`src/rtl/regfile_write_arbiter_if.sv`:
```
// Register-file write arbitration bus: pipeline write-back, debug-host handshake, write port.
// Optional REGFILE_ARB_STATS_EN adds the Host_Defer_Count statistics signal.
interface regfile_write_arbiter_if;
    logic        RegWrite_WB;
    logic [4:0]  Write_Register_WB;
    logic [31:0] Write_Data_WB;
    logic        Host_Req;
    logic [4:0]  Host_Addr;
    logic [31:0] Host_Data;
    logic        Start_Clear;
    logic        Host_Ack;
    logic        Rf_We;
    logic [4:0]  Rf_Addr;
    logic [31:0] Rf_Data;
    logic        Busy;
    logic        Freeze_Req;
`ifdef REGFILE_ARB_STATS_EN
    logic [15:0] Host_Defer_Count;
`endif

    modport master (
        output RegWrite_WB, Write_Register_WB, Write_Data_WB,
        output Host_Req, Host_Addr, Host_Data, Start_Clear,
        input  Host_Ack, Rf_We, Rf_Addr, Rf_Data, Busy, Freeze_Req
`ifdef REGFILE_ARB_STATS_EN
        , input Host_Defer_Count
`endif
    );

    modport slave (
        input  RegWrite_WB, Write_Register_WB, Write_Data_WB,
        input  Host_Req, Host_Addr, Host_Data, Start_Clear,
        output Host_Ack, Rf_We, Rf_Addr, Rf_Data, Busy, Freeze_Req
`ifdef REGFILE_ARB_STATS_EN
        , output Host_Defer_Count
`endif
    );
endinterface

```
`src/rtl/regfile_write_arbiter.sv`:
```
// Arbitrates pipeline write-back, debug-host writes and a register-file clear sweep.
// Define REGFILE_ARB_STATS_EN to add the saturating Host_Defer_Count statistic.
module regfile_write_arbiter (
    input logic                    Clk,
    input logic                    Reset_n,
    regfile_write_arbiter_if.slave bus
);

    typedef enum logic {StClear, StRun} state_e;

    state_e      state_q, state_d;
    logic [4:0]  clr_cnt_q, clr_cnt_d;
    logic [2:0]  defer_q, defer_d;
    logic        rf_we_q, rf_we_d;
    logic [4:0]  rf_addr_q, rf_addr_d;
    logic [31:0] rf_data_q, rf_data_d;
    logic        ack_q, ack_d;
    logic        freeze_q, freeze_d;
    logic        wb_valid, host_grant, defer_inc;

    // Writes to register 0 are discarded, so they never claim the port.
    assign wb_valid   = bus.RegWrite_WB && (bus.Write_Register_WB != 5'd0);
    // Ack cycle blocks a re-grant while the host still sees its request high.
    assign host_grant = (state_q == StRun) && bus.Host_Req && !ack_q && !wb_valid &&
                        !bus.Start_Clear;
    assign defer_inc  = (state_q == StRun) && bus.Host_Req && !ack_q && wb_valid;

    always_ff @(posedge Clk or negedge Reset_n) begin
        if (!Reset_n) begin
            state_q <= StClear;
        end else begin
            state_q <= state_d;
        end
    end

    always_comb begin
        state_d = state_q;
        unique case (state_q)
            StClear: begin
                if (!bus.Start_Clear && !wb_valid && (clr_cnt_q == 5'd31)) state_d = StRun;
            end
            StRun: begin
                if (bus.Start_Clear) state_d = StClear;
            end
            default: state_d = StClear;
        endcase
    end

    always_comb begin
        rf_we_d   = 1'b0;
        rf_addr_d = rf_addr_q;
        rf_data_d = rf_data_q;
        ack_d     = 1'b0;
        clr_cnt_d = clr_cnt_q;
        defer_d   = defer_q;

        if (wb_valid) begin
            rf_we_d   = 1'b1;
            rf_addr_d = bus.Write_Register_WB;
            rf_data_d = bus.Write_Data_WB;
        end

        unique case (state_q)
            StClear: begin
                if (!wb_valid) begin
                    rf_we_d   = 1'b1;
                    rf_addr_d = clr_cnt_q;
                    rf_data_d = 32'd0;
                    clr_cnt_d = clr_cnt_q + 5'd1;
                end
                if (bus.Start_Clear) clr_cnt_d = 5'd1;
            end
            StRun: begin
                if (bus.Start_Clear) begin
                    clr_cnt_d = 5'd1;
                end else if (host_grant) begin
                    ack_d     = 1'b1;
                    rf_we_d   = (bus.Host_Addr != 5'd0);
                    rf_addr_d = bus.Host_Addr;
                    rf_data_d = bus.Host_Data;
                end
            end
            default: clr_cnt_d = 5'd1;
        endcase

        if (!bus.Host_Req || host_grant) begin
            defer_d = 3'd0;
        end else if (defer_inc && (defer_q != 3'd7)) begin
            defer_d = defer_q + 3'd1;
        end
        freeze_d = (defer_d == 3'd7);
    end

    always_ff @(posedge Clk or negedge Reset_n) begin
        if (!Reset_n) begin
            clr_cnt_q <= 5'd1;
            defer_q   <= 3'd0;
            rf_we_q   <= 1'b0;
            rf_addr_q <= 5'd0;
            rf_data_q <= 32'd0;
            ack_q     <= 1'b0;
            freeze_q  <= 1'b0;
        end else begin
            clr_cnt_q <= clr_cnt_d;
            defer_q   <= defer_d;
            rf_we_q   <= rf_we_d;
            rf_addr_q <= rf_addr_d;
            rf_data_q <= rf_data_d;
            ack_q     <= ack_d;
            freeze_q  <= freeze_d;
        end
    end

    assign bus.Rf_We      = rf_we_q;
    assign bus.Rf_Addr    = rf_addr_q;
    assign bus.Rf_Data    = rf_data_q;
    assign bus.Host_Ack   = ack_q;
    assign bus.Freeze_Req = freeze_q;
    assign bus.Busy       = (state_q == StClear);

`ifdef REGFILE_ARB_STATS_EN
    logic [15:0] stats_q;

    always_ff @(posedge Clk or negedge Reset_n) begin
        if (!Reset_n) begin
            stats_q <= 16'd0;
        end else if (defer_inc && (stats_q != 16'hFFFF)) begin
            stats_q <= stats_q + 16'd1;
        end
    end

    assign bus.Host_Defer_Count = stats_q;
`else
    // Without statistics only Freeze_Req reflects host deferral.
`endif

endmodule

```
`src/flat_wrapper.sv`:
```
// flat-port wrapper written by rule: the top's interface ports become plain ports
module regfile_write_arbiter_flat 
  (Clk, Reset_n, bus_RegWrite_WB, bus_Write_Register_WB, bus_Write_Data_WB, bus_Host_Req, bus_Host_Addr, bus_Host_Data, bus_Start_Clear, bus_Host_Ack, bus_Rf_We, bus_Rf_Addr, bus_Rf_Data, bus_Busy, bus_Freeze_Req);
  regfile_write_arbiter_if bus_i ();
  input logic Clk;
  input logic Reset_n;
  input wire logic [$bits(bus_i.RegWrite_WB)-1:0] bus_RegWrite_WB;
  input wire logic [$bits(bus_i.Write_Register_WB)-1:0] bus_Write_Register_WB;
  input wire logic [$bits(bus_i.Write_Data_WB)-1:0] bus_Write_Data_WB;
  input wire logic [$bits(bus_i.Host_Req)-1:0] bus_Host_Req;
  input wire logic [$bits(bus_i.Host_Addr)-1:0] bus_Host_Addr;
  input wire logic [$bits(bus_i.Host_Data)-1:0] bus_Host_Data;
  input wire logic [$bits(bus_i.Start_Clear)-1:0] bus_Start_Clear;
  output wire logic [$bits(bus_i.Host_Ack)-1:0] bus_Host_Ack;
  output wire logic [$bits(bus_i.Rf_We)-1:0] bus_Rf_We;
  output wire logic [$bits(bus_i.Rf_Addr)-1:0] bus_Rf_Addr;
  output wire logic [$bits(bus_i.Rf_Data)-1:0] bus_Rf_Data;
  output wire logic [$bits(bus_i.Busy)-1:0] bus_Busy;
  output wire logic [$bits(bus_i.Freeze_Req)-1:0] bus_Freeze_Req;
  assign bus_i.RegWrite_WB = bus_RegWrite_WB;
  assign bus_i.Write_Register_WB = bus_Write_Register_WB;
  assign bus_i.Write_Data_WB = bus_Write_Data_WB;
  assign bus_i.Host_Req = bus_Host_Req;
  assign bus_i.Host_Addr = bus_Host_Addr;
  assign bus_i.Host_Data = bus_Host_Data;
  assign bus_i.Start_Clear = bus_Start_Clear;
  assign bus_Host_Ack = bus_i.Host_Ack;
  assign bus_Rf_We = bus_i.Rf_We;
  assign bus_Rf_Addr = bus_i.Rf_Addr;
  assign bus_Rf_Data = bus_i.Rf_Data;
  assign bus_Busy = bus_i.Busy;
  assign bus_Freeze_Req = bus_i.Freeze_Req;
  regfile_write_arbiter u_core (.Clk(Clk), .Reset_n(Reset_n), .bus(bus_i));
endmodule
```
`config.mk`:
```
export PLATFORM = ihp-sg13g2
export DESIGN_NAME = regfile_write_arbiter_flat
export DESIGN_NICKNAME = d
export VERILOG_FILES = /design/src/rtl/regfile_write_arbiter_if.sv /design/src/rtl/regfile_write_arbiter.sv /design/src/flat_wrapper.sv
export SDC_FILE = /design/constraint.sdc
export NUM_CORES = 1
export LEC_CHECK = 0
export BUFFER_PORTS_ARGS = -buffer_cell sg13g2_buf_4
export CAP_MARGIN = 15
export CORE_MARGIN = 20
export CORE_UTILIZATION = 46
export CTS_CLUSTER_SIZE = 7
export DETAILED_ROUTE_END_ITERATION = 8
export PLACE_DENSITY_LB_ADDON = 0.12
export SLEW_MARGIN = 20
export SYNTH_ARGS = -nofsm -noshare
export SYNTH_HDL_FRONTEND = slang
export SYNTH_SLANG_ARGS = --single-unit
```
`constraint.sdc`:
```
create_clock -name Clk -period 1.07 [get_ports Clk]
set_input_delay 0.214 -clock Clk [delete_from_list [all_inputs] [get_ports Clk]]
set_output_delay 0.214 -clock Clk [all_outputs]
set_load 0.01 [all_outputs]
```
==> flow_summary.json, run 1 <==
{
  "status": "complete, no violations",
  "arrival_ps": 1160,
  "required_ps": 1190,
  "grt_setup_unrepaired": "yes",
  "worstPathCellList": "nand3b_1 > or2_2 > buf_8 > buf_1 > mux2_1 > mux2_1",
  "cts_tree": "done",
  "pwr_density_cell_mw_per_mm2": 530,
  "cts_root_buf": "buf_4",
  "io_buffers": 119,
  "syn_nets": 336,
  "instances_no_fill": 425,
  "gp_congestion": 0.564,
  "routed_via_density": 5.45,
  "cts.sinks": 49,
  "syn_inst": 257,
  "ir_worst_vdd_mv": 6.18,
  "start_kind": "flop",
  "ys_seq_area_share_pct": 47.7,
  "cp_num_buf_inv": 2,
  "reg2reg_depth": 6,
  "tns_ps": 0,
  "endpoint_kind": "flop",
  "grt_use_total_pct": 7.74,
  "synthToLayoutAreaGrowth_pct": 41.9,
  "antenna_found_initial": 0,
  "num_io_pins": 120,
  "hold_path.class": "input port to flop",
  "top_usage_layer": "Metal2",
  "min_path_cells": 3,
  "detailed_place_hpwl_um": 9930,
  "ys.flop_type": "dfrbpq_1",
  "start_util_pct": 49.2,
  "fanout_violations": 0,
  "grt_pass1_vias": 2585,
  "first_pass_iters": 4,
  "final_util_pct": 69.8,
  "rows": 26,
  "ant_nets": 0,
  "netlist_area_mm2": 0.00504,
  "slew_headroom_pct": 91.2,
  "clk_pin_slew_ps": 50,
  "crit_type": "flop to flop",
  "slowest_stage": "or2_2",
  "ys_ff_latch": 49,
  "fp.dieH_um": 145,
  "gr-usage-metal3_pct": 11.0,
  "antenna_cells": 0,
  "drv_cap": 0,
  "hold_violations": 0,
  "use_metal2_pct": 21.3,
  "tightest_slew_ps": 220,
  "yosys.cell_types.count": 24,
  "finalSetupViolations": 0,
  "clk_latency_ps": 230,
  "core-area_mm2": 0.0102,
  "ys_warn_count": 1,
  "slowest_delay_ps": 210,
  "power_mw": 3.79,
  "crit_cells": 6,
  "fmax_ghz": 0.962,
  "syn_area_per_cell_um2": 19.6,
  "wl_per_cell_um": 27.5,
  "cts_htree_levels": 3,
  "grt_max_degree": 9,
  "grtUsagemetal4_pct": 0,
  "drt_wl_total_um": 11700,
  "drt_iter0_markers": 111,
  "cts_buffer_depth": 2,
  "fp.dieW_um": 145,
  "holdWs_ps": 148,
  "numCtsBuffers": 9,
  "drc": 0,
  "die_area_mm2": 0.0209,
  "nWellTaps": 0,
  "drive_gt1_share_pct": 35.8,
  "period_share_pct": 97.1,
  "crit_top_cell": "mux2_1",
  "fin_worst_skew_ps": 4.57,
  "power.static_leakage_nw": 258,
  "cp_top_family": "simple AND/OR/NAND/NOR gates",
  "grt_pass1_wl_um": 18000,
  "cp_max_fo": 8,
  "nets": 499,
  "fin_crit_ps": 1040,
  "via_count": 2315,
  "maxSlewViolCount": 0,
  "dp.cells": 407,
  "grt.overflow.total": 0
}
cell families (layout without fill, tap and decap cells):
family	Yosys count	count (layout)	share of synthesized area, %
buffers and inverters	27	195	7.20
DFF	49	49	47.7
AOI/OAI and AO/OA	33	33	6.30
muxes	68	68	24.5
and+or+nand+nor	80	80	14.3
cells in the final DEF (no fill, tap or decap):
cell type / instances
and2_1: 35
buf_4: 133
nand3b_1: 3
nor2_1: 10
o21ai_1: 24
a221oi_1: 2
nor3_2: 1
buf_2: 10
nand3_1: 3
or2_2: 1
or2_1: 2
dfrbpq_1: 49
and4_1: 1
a21oi_1: 5
inv_2: 1
buf_1: 30
nor2b_1: 8
nor4_1: 4
nor3_1: 2
a21o_1: 2
nand2_1: 9
buf_8: 6
inv_1: 15
mux2_1: 68
nand2b_1: 1
per-layer routing:
layer	vias to the layer above	wire length (um)
Metal1	1255	-
Metal2	1031	6990
Metal3	29	4610
Metal4	0	111
Metal5	-	0
repair_timing:
item | 4_1_cts | 5_1_grt
setup buffers | 0 | 2
setup endpoints to repair | 1 | 35
pin swaps | 0 | 3
gates resized for setup | 3 | 5
hold buffers | 0 | 0
worst paths after layout:
check | slack [ps] | endpoint | start
max | 30 | u_core.bus.Rf_Data[31] | u_core.bus.Host_Ack
min | 150 | u_core.bus.Rf_Addr[1] | bus_Write_Register_WB[1]
max reg2reg | 30 | u_core.bus.Rf_Data[31] | u_core.bus.Host_Ack
min reg2reg | 330 | u_core.bus.Freeze_Req | u_core.defer_q[2]
max in group asynchronous | 530 | u_core.clr_cnt_q[4] | Reset_n
min in group asynchronous | 180 | u_core.bus.Rf_Data[11] | Reset_n
flip-flops by register name (all words and copies together) (netlist names):
name	flops
u_core.defer_q	3
u_core.bus.Host_Ack	1
u_core.clr_cnt_q	5
u_core.bus.Freeze_Req	1
u_core.bus.Rf_We	1
u_core.bus.Rf_Data	32
u_core.bus.Rf_Addr	5
u_core.state_q	1
Yosys cell counts, types with 3 or more instances:
library cell | count | area [um2]
buf_16 | 4 | 181
mux2_1 | 68 | 1230
nand2_1 | 9 | 65.3
inv_1 | 9 | 49.0
buf_1 | 8 | 58.1
buf_2 | 4 | 36.3
nor2b_1 | 8 | 72.6
nor4_1 | 4 | 43.5
dfrbpq_1 | 49 | 2400
nand3b_1 | 3 | 38.1
or2_1 | 3 | 27.2
nand3_1 | 3 | 27.2
nor2_1 | 10 | 72.6
a21oi_1 | 5 | 45.4
and2_1 | 35 | 318
o21ai_1 | 24 | 218
through the flow:
stage          worst slack [ps]  cell area (um2)
3_3_place_gp              -60.2             6930
5_1_grt                   -10.0             7150
3_5_place_dp              -71.3             6930
4_1_cts                    10.9             7110
2_1_floorplan              50.7             5040
6_report                   30.9             7150
power breakdown:
part	internal [mW]	switching, mW
clock	0.330	0.418
sequential	2.55	0.0340
combinational	0.300	0.154
total	3.18	0.607
layout make-up:
class | count | area, um2
clock buffers | 9 | 131
multi-input cells | 181 | 2280
flip-flops and latches | 49 | 2400
repair buffers | 170 | 2250
inverters | 9 | 50.8
fillers | 470 | 3090
clock inverters | 7 | 38.1
worst min-delay path, cell delays in order:
cell and delay, ps:
buf_4 60, nand2_1 40, o21ai_1 40
No activity file was read; power rests on OpenSTA's default activity.
==> inputs of run 2 (changes only) <==
--- a/config.mk
+++ b/config.mk
@@ -8,10 +8,10 @@
 export BUFFER_PORTS_ARGS = -buffer_cell sg13g2_buf_4
 export CAP_MARGIN = 15
 export CORE_MARGIN = 20
-export CORE_UTILIZATION = 46
+export CORE_UTILIZATION = 50
 export CTS_CLUSTER_SIZE = 7
 export DETAILED_ROUTE_END_ITERATION = 8
-export PLACE_DENSITY_LB_ADDON = 0.12
+export PLACE_DENSITY = 0.92
 export SLEW_MARGIN = 20
 export SYNTH_ARGS = -nofsm -noshare
 export SYNTH_HDL_FRONTEND = slang
==> constraint.sdc (replaced) <==
create_clock -name Clk -period 1.1 [get_ports Clk]
set_input_delay 0.22 -clock Clk [delete_from_list [all_inputs] [get_ports Clk]]
set_output_delay 0.22 -clock Clk [all_outputs]
set_load 0.01 [all_outputs]
==> run 2 against run 1 <==
  * Hold slack got worse by 6.5 ps
  * Routed wire length rose by 7.1%
  * Cell count fell by 1.6%
  * Cell area fell by 0.23%
  * Critical path depth did not move
  * Clock power fell by 3.1%
  * Largest cell class unchanged
  * Sequential cell count did not move
  * Critical path type unchanged
  * Combinational power fell by 2%
  * Total power fell by 2.6%
==> flow_summary.json, run 2 (synthesis gave the netlist of run 1 again) <==
{
  "status": "complete, no violations",
  "fp.dieW_um": 140,
  "antenna_found_initial": 0,
  "first_pass_iters": 4,
  "pwr_density_cell_mw_per_mm2": 518,
  "finish.instance_area_mm2": 0.00713,
  "detailed_place_hpwl_um": 10500,
  "power.static_leakage_nw": 213,
  "clk_pin_slew_ps": 50,
  "nets": 492,
  "grt_pass1_wl_um": 18700,
  "layout_common_cells": "buf_4, mux2_1, dfrbpq_1",
  "tns_ps": 0,
  "core-area_mm2": 0.00943,
  "fp.dieH_um": 140,
  "slew_headroom_pct": 90.2,
  "via_count": 2412,
  "power_mw": 3.69,
  "grt_use_total_pct": 8.82,
  "setup_ws_ps": 76.6,
  "fanout_violations": 0,
  "arrival_ps": 1140,
  "drt_iter0_markers": 178,
  "fmax_ghz": 0.977,
  "final.fill_count": 390,
  "drt_wl_total_um": 12500,
  "metal4_length_um": 444,
  "rows": 25,
  "crit_type": "flop to flop",
  "fin_crit_ps": 1020,
  "grt_setup_unrepaired": "no",
  "cts_root_buf": "buf_4",
  "endpoint_kind": "flop",
  "period_share_pct": 93.0,
  "grt_pass1_vias": 2549,
  "drive_gt1_share_pct": 36.6,
  "slowest_stage": "dfrbpq_2",
  "maxSlewViolCount": 0,
  "pre_cts_ws_ps": -11.0,
  "cts_tree": "done",
  "cp_max_fo": 7,
  "tightest_slew_ps": 246,
  "grt_max_degree": 9,
  "wl_per_cell_um": 30.0,
  "top_layer": "Metal4",
  "io_buffers": 119,
  "worstPathCellList": "nand3b_1 > or2_1 > buf_8 > buf_8 > mux2_1 > mux2_1",
  "final_util_pct": 75.6,
  "final_common_cell": "buf_4",
  "die_area_mm2": 0.0197,
  "num_io_pins": 120,
  "cts.sinks": 49,
  "cts_hold_buffers": 0,
  "synthToLayoutAreaGrowth_pct": 41.5,
  "required_ps": 1210,
  "fin_worst_skew_ps": 4.09,
  "nWellTaps": 0,
  "ant_nets": 0,
  "clk_latency_ps": 230,
  "hold_violations": 0,
  "wl_metal2_um": 7220,
  "routed_via_density": 5.77,
  "largest_reg_flops": 32,
  "antenna_cells": 0,
  "finalSetupViolations": 0,
  "grt.overflow.total": 0,
  "wl_metal3_um": 4870,
  "hold_path.class": "input port to flop",
  "ir_worst_vdd_mv": 5.99,
  "gp_congestion": 0.558,
  "placed_area_mm2": 0.00691,
  "cts_htree_levels": 3,
  "slowest_delay_ps": 200,
  "drv_cap": 0,
  "drc": 0,
  "cts_buffer_depth": 2,
  "numCtsBuffers": 9,
  "start_kind": "flop",
  "start_util_pct": 53.4
}
run 2: power breakdown:
part           internal [mW]  total, mW  switching [mW]
logic                  0.291      0.448           0.157
clock network          0.321      0.726           0.405
registers               2.48       2.52          0.0336
total                   3.09       3.69           0.596
run 2: per-layer routing:
layer | global-route usage (%) | up-vias
Metal2 | 24.9 | 1115
Metal4 | 0.190 | 0
Metal1 | - | 1245
Metal3 | 11.9 | 52
Metal5 | 0 | -
run 2: final cells by class:
class | count | area (um2) | area share, %
Sequential cell | 49 | 2400 | 33.7
Multi-Input combinational cell | 181 | 2280 | 31.9
Inverter | 9 | 50.8 | 0.713
Timing Repair Buffer | 163 | 2230 | 31.3
Clock buffer | 9 | 131 | 1.83
Clock inverter | 7 | 38.1 | 0.534
run 2: worst max-delay path: cells and delay by family (launching register included):
kind,cells,cell delay [ps]
AND/OR/NAND/NOR,2,250
buffers and inverters,2,190
flip-flops,1,200
multiplexers,2,270
run 2: path summary, 6_finish.rpt:
check | slack, ps | from | to | cells past startpoint
worst max-delay path | 80 | u_core.bus.Host_Ack | u_core.bus.Rf_Data[20] | 6
worst min-delay path | 140 | bus_Start_Clear | u_core.state_q | 2
worst max register to register | 80 | u_core.bus.Host_Ack | u_core.bus.Rf_Data[20] | 6
worst min register to register | 330 | u_core.defer_q[2] | u_core.bus.Freeze_Req | 2
max in group asynchronous | 540 | Reset_n | u_core.bus.Rf_Addr[2] | 3
min in group asynchronous | 180 | Reset_n | u_core.bus.Rf_Data[18] | 1
run 2: per-stage QoR:
stage | instances | hold WS (ps)
floorplan | 257 | 280
global placement | 400 | 304
detailed placement | 400 | 317
CTS | 416 | 135
global route | 418 | 127
finish | 418 | 141
run 2: timing repair:
item | CTS | global route
hold endpoints to repair | 0 | 0
gates resized for setup | 1 | 10
pin swaps | 0 | 1
setup buffers | 0 | 2
endpoints found under the setup margin | 1 | 17
==> inputs of run 3 (changes only) <==
--- a/config.mk
+++ b/config.mk
@@ -8,10 +8,12 @@
 export BUFFER_PORTS_ARGS = -buffer_cell sg13g2_buf_4
 export CAP_MARGIN = 15
 export CORE_MARGIN = 20
-export CORE_UTILIZATION = 50
+export CORE_UTILIZATION = 46
+export CTS_CLUSTER_DIAMETER = 40
 export CTS_CLUSTER_SIZE = 7
 export DETAILED_ROUTE_END_ITERATION = 8
-export PLACE_DENSITY = 0.92
+export GPL_TIMING_DRIVEN = 0
+export PLACE_DENSITY = 0.9
 export SLEW_MARGIN = 20
 export SYNTH_ARGS = -nofsm -noshare
 export SYNTH_HDL_FRONTEND = slang
==> constraint.sdc (replaced) <==
create_clock -name Clk -period 0.9 [get_ports Clk]
set_input_delay 0.18 -clock Clk [delete_from_list [all_inputs] [get_ports Clk]]
set_output_delay 0.18 -clock Clk [all_outputs]
set_load 0.01 [all_outputs]
==> run 3 against run 2 <==
  * The flow now finishes with violations (negative setup slack)
  * Cell area rose by 7.3%
  * Combinational power rose by 21%
  * Cell count rose by 2.2%
  * Routed wire length rose by 4.1%
  * Sequential power rose by 22%
  * Fmax fell by 5.0%
  * Non-clock buffer count rose by 9
  * Clock skew rose by 4.9 ps
  * Register-to-register slack got worse by 250 ps
  * Core utilization fell by 0.85 points
  * Hold slack got worse by 38 ps
  * Critical path type unchanged
  * Largest power group unchanged
==> flow_summary.json, run 3 (synthesis gave the netlist of run 1 again) <==
{
  "status": "complete, but fails checks",
  "violations": "negative setup slack",
  "grt_use_total_pct": 8.42,
  "min_path_cells": 3,
  "largest_reg_flops": 32,
  "regToRegSetupSlack_ps": -180,
  "power_mw": 4.52,
  "synthToLayoutAreaGrowth_pct": 51.8,
  "cp_max_fo": 4,
  "instances_no_fill": 427,
  "numCtsBuffers": 9,
  "required_ps": 1020,
  "cp-startpoint": "u_core.bus.Host_Ack",
  "worstPathCellList": "nand3b_1 > or2_1 > buf_8 > buf_16 > buf_1 > mux2_1 > mux2_1",
  "first_pass_iters": 4,
  "routed_via_density": 5.70,
  "cts.sinks": 49,
  "drt_iter0_markers": 129,
  "finalSetupViolations": 46,
  "hold_path.class": "input port to flop",
  "start_util_pct": 49.2,
  "antenna_cells": 0,
  "detailed_place_hpwl_um": 10400,
  "layout_common_cells": "buf_4, mux2_1, dfrbpq_1",
  "tns_ps": -5840,
  "finish.instance_area_mm2": 0.00765,
  "drc": 0,
  "grt_max_degree": 9,
  "pre_cts_ws_ps": -574,
  "slew_headroom_pct": 90.1,
  "drv_cap": 0,
  "hold_start": "bus_Write_Register_WB[2]",
  "crit_type": "flop to flop",
  "crit_top_cell": "mux2_1",
  "slowest_delay_ps": 190,
  "fp.dieH_um": 145,
  "setup_ws_ps": -177,
  "drive_gt1_share_pct": 40.3,
  "fin_worst_skew_ps": 8.95,
  "num_io_pins": 120,
  "grt.overflow.total": 0,
  "dp.cells": 398,
  "gp_congestion": 0.584,
  "final_util_pct": 74.7,
  "grt_pass1_wl_um": 19700,
  "power.static_leakage_nw": 234,
  "cts_buffer_depth": 2,
  "final.fill_count": 457,
  "grt_pass1_vias": 2622,
  "ir_worst_vdd_mv": 6.57,
  "start_kind": "flop",
  "nWellTaps": 0,
  "cts_htree_levels": 3,
  "pwr_density_cell_mw_per_mm2": 591,
  "hold_end": "u_core.bus.Rf_Addr[2]",
  "ant_nets": 0,
  "crit_cells": 7,
  "clk_latency_ps": 240,
  "core-area_mm2": 0.0102,
  "drt_wl_total_um": 13000,
  "die_area_mm2": 0.0209,
  "slowest_stage": "dfrbpq_2",
  "grt_setup_unrepaired": "yes",
  "io_buffers": 118,
  "fanout_violations": 0,
  "placed_area_mm2": 0.00695,
  "holdWs_ps": 103,
  "tightest_slew_ps": 248,
  "wl_per_cell_um": 30.6,
  "r2r-start": "u_core.bus.Host_Ack",
  "maxSlewViolCount": 0,
  "fmax_ghz": 0.928,
  "fp.dieW_um": 145,
  "reg2reg_to": "u_core.bus.Rf_Data[20]",
  "cts_root_buf": "buf_4",
  "arrival_ps": 1190,
  "cp_num_buf_inv": 3,
  "fin_crit_ps": 1080,
  "via_count": 2434,
  "clk_pin_slew_ps": 60,
  "endpoint_kind": "flop",
  "hold_violations": 0,
  "nets": 501,
  "period_share_pct": 120,
  "final_common_cell": "buf_4",
  "cp_top_family": "buffers and inverters",
  "rows": 26,
  "antenna_found_initial": 0,
  "reg2reg_depth": 7,
  "cts_tree": "done"
}
run 3: changes by cell type in the layout (fill, tap and decap cells not counted), moves of 2 or more:
cell / previous run / this run
buf_16: 0 / 9
buf_8: 7 / 13
buf_2: 6 / 8
buf_4: 136 / 130
nor4_2: 0 / 3
nor4_1: 4 / 1
buf_1: 23 / 21
run 3: worst max-delay path by stage:
stage                                   endpoint  slack [ps]
final                     u_core.bus.Rf_Data[20]        -180
after CTS                 u_core.bus.Rf_Data[13]        -210
after detailed placement   u_core.bus.Rf_Data[0]        -570
after global routing      u_core.bus.Rf_Data[20]        -220
after floorplan            u_core.bus.Rf_Data[0]        -110
after global placement    u_core.bus.Rf_Data[19]        -370
run 3: area by class of cell:
| class | instances | area [um2] | share of cell area, % |
|---|---|---|---|
| buffer | 16 | 347 | 4.53 |
| clock inverter | 7 | 38.1 | 0.498 |
| sequential | 49 | 2400 | 31.4 |
| inverter | 9 | 54.4 | 0.712 |
| timing repair buffer | 156 | 2350 | 30.7 |
| clock buffer | 9 | 131 | 1.71 |
| multi-input combinational | 181 | 2320 | 30.4 |
run 3: where the power goes:
part           switching, mW  internal [mW]
clock network          0.511          0.393
registers             0.0398           3.03
logic                  0.195          0.349
run 3: worst register-to-register path, stage by stage, from the launching register on:
cell and delay [ps]:
dfrbpq_2 190, nand3b_1 110, or2_1 140, buf_8 100, buf_16 80, buf_1 90
mux2_1 130, mux2_1 120
run 3: timing repair:
| item | 4_1_cts | 5_1_grt |
|---|---|---|
| resized for setup | 41 | 16 |
| hold endpoints to repair | 0 | 0 |
| hold buffers | 0 | 0 |
| pin swaps | 14 | 7 |
| setup buffers | 11 | 5 |
| setup endpoints to repair | 49 | 50 |
run 3: per-layer routing:
metal / track usage (%) / vias up / routed length, um
Metal2: 22.9 / 1154 / 7570
Metal3: 12.1 / 22 / 5360
Metal4: 0 / 0 / 120
Metal5: 0 / - / 0
Metal1: - / 1258 / -
